File: config.mk
export PLATFORM = asap7
export DESIGN_NAME = uart_rx
export DESIGN_NICKNAME = d
export VERILOG_FILES = /design/src/rtl/uart_pkg.sv /design/src/rtl/bit_sync.sv /design/src/rtl/uart_rx.sv
export SDC_FILE = /design/constraint.sdc
export NUM_CORES = 1
export LEC_CHECK = 0
export BUFFER_PORTS_ARGS = -buffer_cell BUFx2_ASAP7_75t_R
export CAP_MARGIN = 20
export CORE_MARGIN = 1
export CORE_UTILIZATION = 45
export CORNER = TC
export CTS_CLUSTER_SIZE = 16
export DETAILED_ROUTE_END_ITERATION = 8
export HOLD_SLACK_MARGIN = 2.0
export PLACE_DENSITY_LB_ADDON = 0.05
export SLEW_MARGIN = 20
export SYNTH_ARGS = -nofsm -noshare
export SYNTH_HDL_FRONTEND = slang
export SYNTH_SLANG_ARGS = --single-unit
File: constraint.sdc
# times in ps, capacitances in fF
create_clock -name clk -period 540 [get_ports clk]
set_input_delay 108 -clock clk [delete_from_list [all_inputs] [get_ports clk]]
set_output_delay 108 -clock clk [all_outputs]
set_load 1 [all_outputs]
File: src/rtl/uart_pkg.sv
// Shared types and helpers for the UART transmit and receive paths.
package uart_pkg;

    typedef enum logic [1:0] {TX_IDLE, TX_START, TX_DATA, TX_STOP} tx_state_t;

    typedef enum logic [2:0] {IDLE, START, DATA, STOP, WAIT_HIGH} rx_state_t;

    // Counter width for values 0..n-1, never narrower than one bit.
    function automatic int unsigned cnt_width(input int unsigned n);
        return (n > 1) ? $clog2(n) : 1;
    endfunction

endpackage

File: src/rtl/bit_sync.sv
// Two-flop synchronizer for a single asynchronous input bit.
module bit_sync #(
    parameter logic RESET_VAL = 1'b1
) (
    input  logic clk,
    input  logic reset_n,
    input  logic d,
    output logic q
);

    logic meta;

    always_ff @(posedge clk or negedge reset_n) begin
        if (!reset_n) begin
            meta <= RESET_VAL;
            q    <= RESET_VAL;
        end else begin
            meta <= d;
            q    <= meta;
        end
    end

endmodule

File: src/rtl/uart_rx.sv
// UART receiver: ce-paced, LSB-first frame capture with a one-entry valid/ack holding register.
module uart_rx
    import uart_pkg::*;
#(
    parameter int unsigned CLKS_PER_BIT = 8,
    parameter int unsigned SIZE         = 7
) (
    input  logic          clk,
    input  logic          reset_n,
    input  logic          ce,
    input  logic          i_rx,
    input  logic          i_data_ack,
    output logic [SIZE:0] o_data_byte,
    output logic          o_data_valid,
    output logic          o_active,
    output logic          o_frame_error,
    output logic          o_overrun
);

    localparam int unsigned HALF = CLKS_PER_BIT / 2;
    localparam int unsigned CW   = cnt_width(CLKS_PER_BIT);
    localparam int unsigned IW   = cnt_width(SIZE + 1);

    localparam logic [CW-1:0] BIT_LAST   = CW'(CLKS_PER_BIT - 1);
    // The IDLE tick that saw the falling edge counts as the first start-bit tick.
    localparam logic [CW-1:0] START_LAST = CW'(HALF - 2);
    localparam logic [IW-1:0] IDX_LAST   = IW'(SIZE);

    rx_state_t     state;
    logic [CW-1:0] cnt;
    logic [IW-1:0] bit_idx;
    logic [SIZE:0] shift;
    logic          rx;
    logic          deliver;

    bit_sync #(
        .RESET_VAL(1'b1)
    ) u_rx_sync (
        .clk    (clk),
        .reset_n(reset_n),
        .d      (i_rx),
        .q      (rx)
    );

    assign deliver = ce && (state == STOP) && (cnt == BIT_LAST) && rx;

    always_ff @(posedge clk or negedge reset_n) begin
        if (!reset_n) begin
            state         <= IDLE;
            cnt           <= '0;
            bit_idx       <= '0;
            shift         <= '0;
            o_active      <= 1'b0;
            o_frame_error <= 1'b0;
        end else begin
            o_frame_error <= 1'b0;
            if (ce) begin
                case (state)
                    IDLE: begin
                        if (!rx) begin
                            state    <= START;
                            cnt      <= '0;
                            o_active <= 1'b1;
                        end
                    end
                    START: begin
                        if (cnt == START_LAST) begin
                            cnt <= '0;
                            if (!rx) begin
                                state   <= DATA;
                                bit_idx <= '0;
                            end else begin
                                state    <= IDLE;
                                o_active <= 1'b0;
                            end
                        end else begin
                            cnt <= cnt + 1'b1;
                        end
                    end
                    DATA: begin
                        if (cnt == BIT_LAST) begin
                            cnt            <= '0;
                            shift[bit_idx] <= rx;
                            if (bit_idx == IDX_LAST) begin
                                state <= STOP;
                            end else begin
                                bit_idx <= bit_idx + 1'b1;
                            end
                        end else begin
                            cnt <= cnt + 1'b1;
                        end
                    end
                    STOP: begin
                        if (cnt == BIT_LAST) begin
                            cnt      <= '0;
                            o_active <= 1'b0;
                            if (rx) begin
                                state <= IDLE;
                            end else begin
                                state         <= WAIT_HIGH;
                                o_frame_error <= 1'b1;
                            end
                        end else begin
                            cnt <= cnt + 1'b1;
                        end
                    end
                    WAIT_HIGH: begin
                        if (rx) begin
                            state <= IDLE;
                        end
                    end
                    default: begin
                        state    <= IDLE;
                        o_active <= 1'b0;
                    end
                endcase
            end
        end
    end

    // Ack is honoured every clk; a delivery in the same clk as an ack takes the slot.
    always_ff @(posedge clk or negedge reset_n) begin
        if (!reset_n) begin
            o_data_byte  <= '0;
            o_data_valid <= 1'b0;
            o_overrun    <= 1'b0;
        end else if (deliver) begin
            if (!o_data_valid || i_data_ack) begin
                o_data_byte  <= shift;
                o_data_valid <= 1'b1;
            end else begin
                o_overrun <= 1'b1;
            end
        end else if (i_data_ack && o_data_valid) begin
            o_data_valid <= 1'b0;
            o_overrun    <= 1'b0;
        end
    end

endmodule
Word-level counts from Yosys, hierarchy flattened:

Index checks and enable logic that the tools add are counted.
Widths: inputs -> output; s select.

* register bits after elaboration: 31

* equality and inequality tests: 18
* reductions and logical operators: 21
* add/subtract/negate cells: 2
* bitwise gates (word level): 1
* order comparisons: 2
* mux-type cells: 34

Operator list (number)
* $mux 3: 13
* $pmux 3 s5: 1
* $mux 1: 14
* $ne 2x2->1 const B: 7
* $reduce_and 6->1: 2
* $eq 3x2->1 const B: 3
* $eq 3x3->1 const B: 3
* $pmux 3 s3: 1
* $bwmux 8: 1
* $ne 2x1->1 const B: 4
* $reduce_and 7->1: 1
* $add 3x1->3 const B: 2
* $pmux 3 s2: 1
* $reduce_and 2->1: 3
* $reduce_and 3->1: 2
* $logic_and 1x1->1: 5
* $lt 3x4->1 const B: 1
* $pmux 1 s4: 1
* $reduce_bool 2->1: 2
* $reduce_or 2->1: 2
* $demux 1 s3: 1
* $eq 3x1->1 const B: 1
* $ge 3x1->1 const B: 1
* $logic_not 3->1: 1
* 5 further kinds: 5

Depth between registers and ports, before layout:

* depth in word-level cells: 6
* mapped depth: 8

By module:

From an unflattened synthesis, not the netlist that was laid out.

* cells, all modules: 175
* area, all modules: 24.873 um2

Modules (own cells, without submodules)
* uart_rx: area each 23.926 um2, cells an instance 170, times used 1, seq. area each 10.993 um2
* bit_sync: area each 0.948 um2, cells an instance 5, times used 1, seq. area each 0.758 um2

Worst setup path before layout:

No wires, ideal clock.

* path type: reg-to-reg
* start: register state[1]
* end: register state[1]
* arrival time: 264.9 ps
* cell stages (with the launch flop): 8
* path buffers: 2
* period minus slack after synthesis: 283.7 ps
* required time: 521.2 ps
* path slack: 256.3 ps
* path through: DFFASRHQNx1 -> AND2x2 -> OA211x2 -> BUFx3 -> OR5x1 -> BUFx6f -> NAND2x1 -> OA21x2

* cells in the longest elaborated chain, start to end: 3
* elaborated cells between the ends (all ways): 13
* classes of those cells: eq/ne (10); mux (1); reduce/logical (2)

RTL lines
* from (decl): RTL line uart_rx.sv:29 `rx_state_t state;`
* from (signal assigned): RTL line uart_rx.sv:49 `state <= IDLE;`
* from (signal assigned): RTL line uart_rx.sv:61 `state <= START;`
* from (signal assigned): RTL line uart_rx.sv:70 `state <= DATA;`
* $eq 3x3->1 (tied with other cells): RTL line uart_rx.sv:58 `case (state)`
* $ne 2x1->1 (no line) or $ne 2x2->1 (tied branches)
* $reduce_and 7->1 (no line)

Several ways; a longest one is shown, not always the timed one.
A chain may end at the register's enable or synchronous reset.

Worst setup path in the final report:

Ends and elaborated chain as after synthesis.

==> results by group <==
Timing
  • Max Slew Vio Count: 0
  • Clk_skew: 4.48 ps
  • RSZ-0062 raised after global routing: false
  • Slew headroom: 0.578
  • FMAX: 3050 MHz
  • Tmin final: 328 ps
  • TNS Setup: 0 ps
  • Final setup violation count: 0
  • Period utilisation layout: 0.607
  • Worst slew pin tran: 135 ps
  • Final hold vios: 0

Place
  • Routability cong.: 0.511
  • # port buffers: 16
  • HPWL after detailed placement: 307 microns

Drt
  • First-pass DRT Iterations: 3
  • Drt total wl: 409 microns
  • Via count: 1726
  • Iter 0 DRT Violations: 40
  • WL M2: 163 microns
  • Drt via density: 6.30
  • ANT nets after route: 0
  • WL M3: 200 microns
  • DRC viols: 0
  • M4 WL: 30 microns
  • WL/cell: 1.49 microns

Clock tree
  • PostCTS Resize Cnt: 0
  • CTS hold repair buffers: 0
  • Maximum clock insertion buffer count: 2
  • H-tree depth: 2
  • Clk slew on worst S/H paths: 30 ps
  • CTS tree: done
  • Total setup buffers inserted after CTS: 0
  • Worst-skew pair later-pin latency: 50 ps
  • CTS buffer count: 5
  • # clock sinks: 31
  • CTS Root Cell: BUFx2

Critical path
  • Slowest stage cell on the critical path: DFFASRHQNx1
  • Worst Path Max Fanout: 15
  • Capture point of the worst reg-to-reg path: state[1]
  • WP data required: 578 ps
  • Worst setup path endpoint: state[1]
  • Number of stages on the worst setup path: 5
  • Kind of critical path: flop to flop
  • Worst reg-to-reg path cell count: 5
  • Max stage delay on crit path: 111 ps
  • R2r startpoint: state[1]
  • Flop-to-flop setup slack: 212 ps
  • Arrival time at the worst endpoint: 366 ps
  • CP bufs+invs: 0
  • Crit end category: flop
  • Setup crit start: state[1]
  • Cell breakdown of the critical path: AND2x2 -> OA211x2 -> OR5x1 -> NAND2x1 -> OA21x2
  • CP delay by family, top: simple AND/OR/NAND/NOR gates
  • Critical Path Start Type: flop

Finish
  • Fillers: 301
  • Final core utilization: 0.530
  • Synthesis-to-finish area growth: 13.1%
  • Antenna diodes: 0
  • Share of cells above drive strength 1: 0.259
  • Layout Nets: 224

Status
  • Status: complete, no violations

Logic synthesis
  • Flops & latches, synth: 31
  • Dominant cell type by area after synthesis: DFFASRHQNx1
  • Register area share after synthesis: 0.462
  • Mapped Area: 25.5 sq um
  • Most frequent cell after synthesis: DFFASRHQNx1
  • Cells after synthesis: 179
  • Number of synthesis warnings: 1
  • Top cells by area, synth: DFFASRHQNx1 46%, OA21x2 6.8%, NAND2x1 6.2%
  • Ys flop type: DFFASRHQNx1
  • Synth cell count leaders: 31 x DFFASRHQNx1, 23 x INVx1, 18 x NAND2x1
  • Synth async-reset ratio: 1.00
  • Library cells used by synthesis: 30
  • Mean Syn Cell Area: 0.142 sq um
  • Top cell type's share of synthesized area: 0.462

Worst hold path
  • Min-delay worst type: flop to flop

Floorplan
  • Io pins: 17
  • Die X: 9.52 microns
  • Initial Utilization: 0.469
  • # rows: 27
  • Core ar.: 54.3 sq um
  • Die Area: 90.6 sq um
  • Die height: 9.52 microns

Power and ir drop
  • Lkg Pwr: 0.0186 uW
  • Peak supply drop: 0.00163 V
  • Pwr Density: 9880 nW/um^2

GRT
  • Number of global-route vias before repair: 1508
  • GR Util All Layers: 0.0585
  • Grt ovf: 0
  • First-pass GRT wire length: 668 microns
  • Largest net degree at the start of global routing: 32

Run
  • Max-cap violations: 0
worst min path at each step:
| stage | cells after the start | to | startpoint |
|---|---|---|---|
| after detailed placement | 1 | u_rx_sync.q | u_rx_sync.meta |
| after global placement | 1 | u_rx_sync.q | u_rx_sync.meta |
| final | 1 | u_rx_sync.q | u_rx_sync.meta |
| after floorplan | 1 | u_rx_sync.q | u_rx_sync.meta |
| after CTS | 1 | u_rx_sync.q | u_rx_sync.meta |
| after global routing | 1 | u_rx_sync.meta | i_rx |
state kept, by name, indices dropped and copies added (netlist names):
register,count
o_data_byte,8
o_active,1
o_frame_error,1
bit_idx,3
o_overrun,1
shift,8
o_data_valid,1
u_rx_sync.q,1
cnt,3
state,3
u_rx_sync.meta,1
per-layer routing:
layer / up-vias / share of wire / track usage
M1: 650 / - / -
M2: 967 / 0.40 / 0.129
M3: 93 / 0.49 / 0.112
M4: 16 / 0.073 / 0.0207
M5: 0 / 0.034 / 0.0254
M6: 0 / 0 / 0
M7: - / 0 / 0
metrics by stage:
stage	hold WS (ps)	cell area, sq um	cells	total power [uW]	setup WS (ps)
6_report	47.5	28.8	274	284	212
5_1_grt	49.7	28.8	274	294	206
4_1_cts	47.8	28.8	274	285	215
3_5_place_dp	49.0	28.1	266	242	219
3_3_place_gp	48.2	28.1	266	240	221
2_1_floorplan	46.6	26.8	209	237	256
power breakdown:
part	internal, uW	switching [uW]
clock network	20.7	22.7
logic	57.8	58.6
registers	91.2	33.4
logic make-up (layout without fill, tap and decap cells):
kind of cell           after synthesis  in the layout  synth area share
DFF                                 31             31             0.462
other                                1             31           0.00172
buffers and inverters               36             47            0.0962
AOI/OAI and AO/OA                   46             46             0.202
and+or+nand+nor                     65             65             0.239
worst reg2reg max path, stage by stage (launching register included):
cell,delay (ps)
DFFASRHQNx1,111
AND2x2,45
OA211x2,47
OR5x1,68
NAND2x1,19
OA21x2,26
layout make-up:
class	count	area, sq um	area share
Tie cell	31	1.36	0.0471
Inverter	23	1.01	0.0350
Multi-Input combinational cell	111	11.2	0.390
Clock buffer	8	0.714	0.0248
Sequential cell	31	11.8	0.408
Tap cell	54	1.57	0.0547
Timing Repair Buffer	16	1.17	0.0405
cells in the final DEF (no fill, tap or decap):
cell	synthesis	layout
OR3x1	9	9
AND5x1	2	2
OR4x1	2	2
AO22x1	1	1
AND3x1	5	5
NAND2x1	18	18
TIEHIx1	1	31
OAI21x1	4	4
INVx1	23	23
AOI21x1	6	6
BUFx10	0	1
OA211x2	4	4
NOR2x1	10	10
OA21x2	17	17
AO21x2	2	2
AO31x2	1	1
AO21x1	7	7
NOR3x1	2	2
OAI22x1	2	2
AO32x1	1	1
DFFASRHQNx1	31	31
OR2x2	2	2
AND4x1	7	7
AND2x2	6	6
OR4x2	1	1
BUFx2	3	23
OR5x1	1	1
AOI211x1	1	1
(Power assumes the default switching activity.)
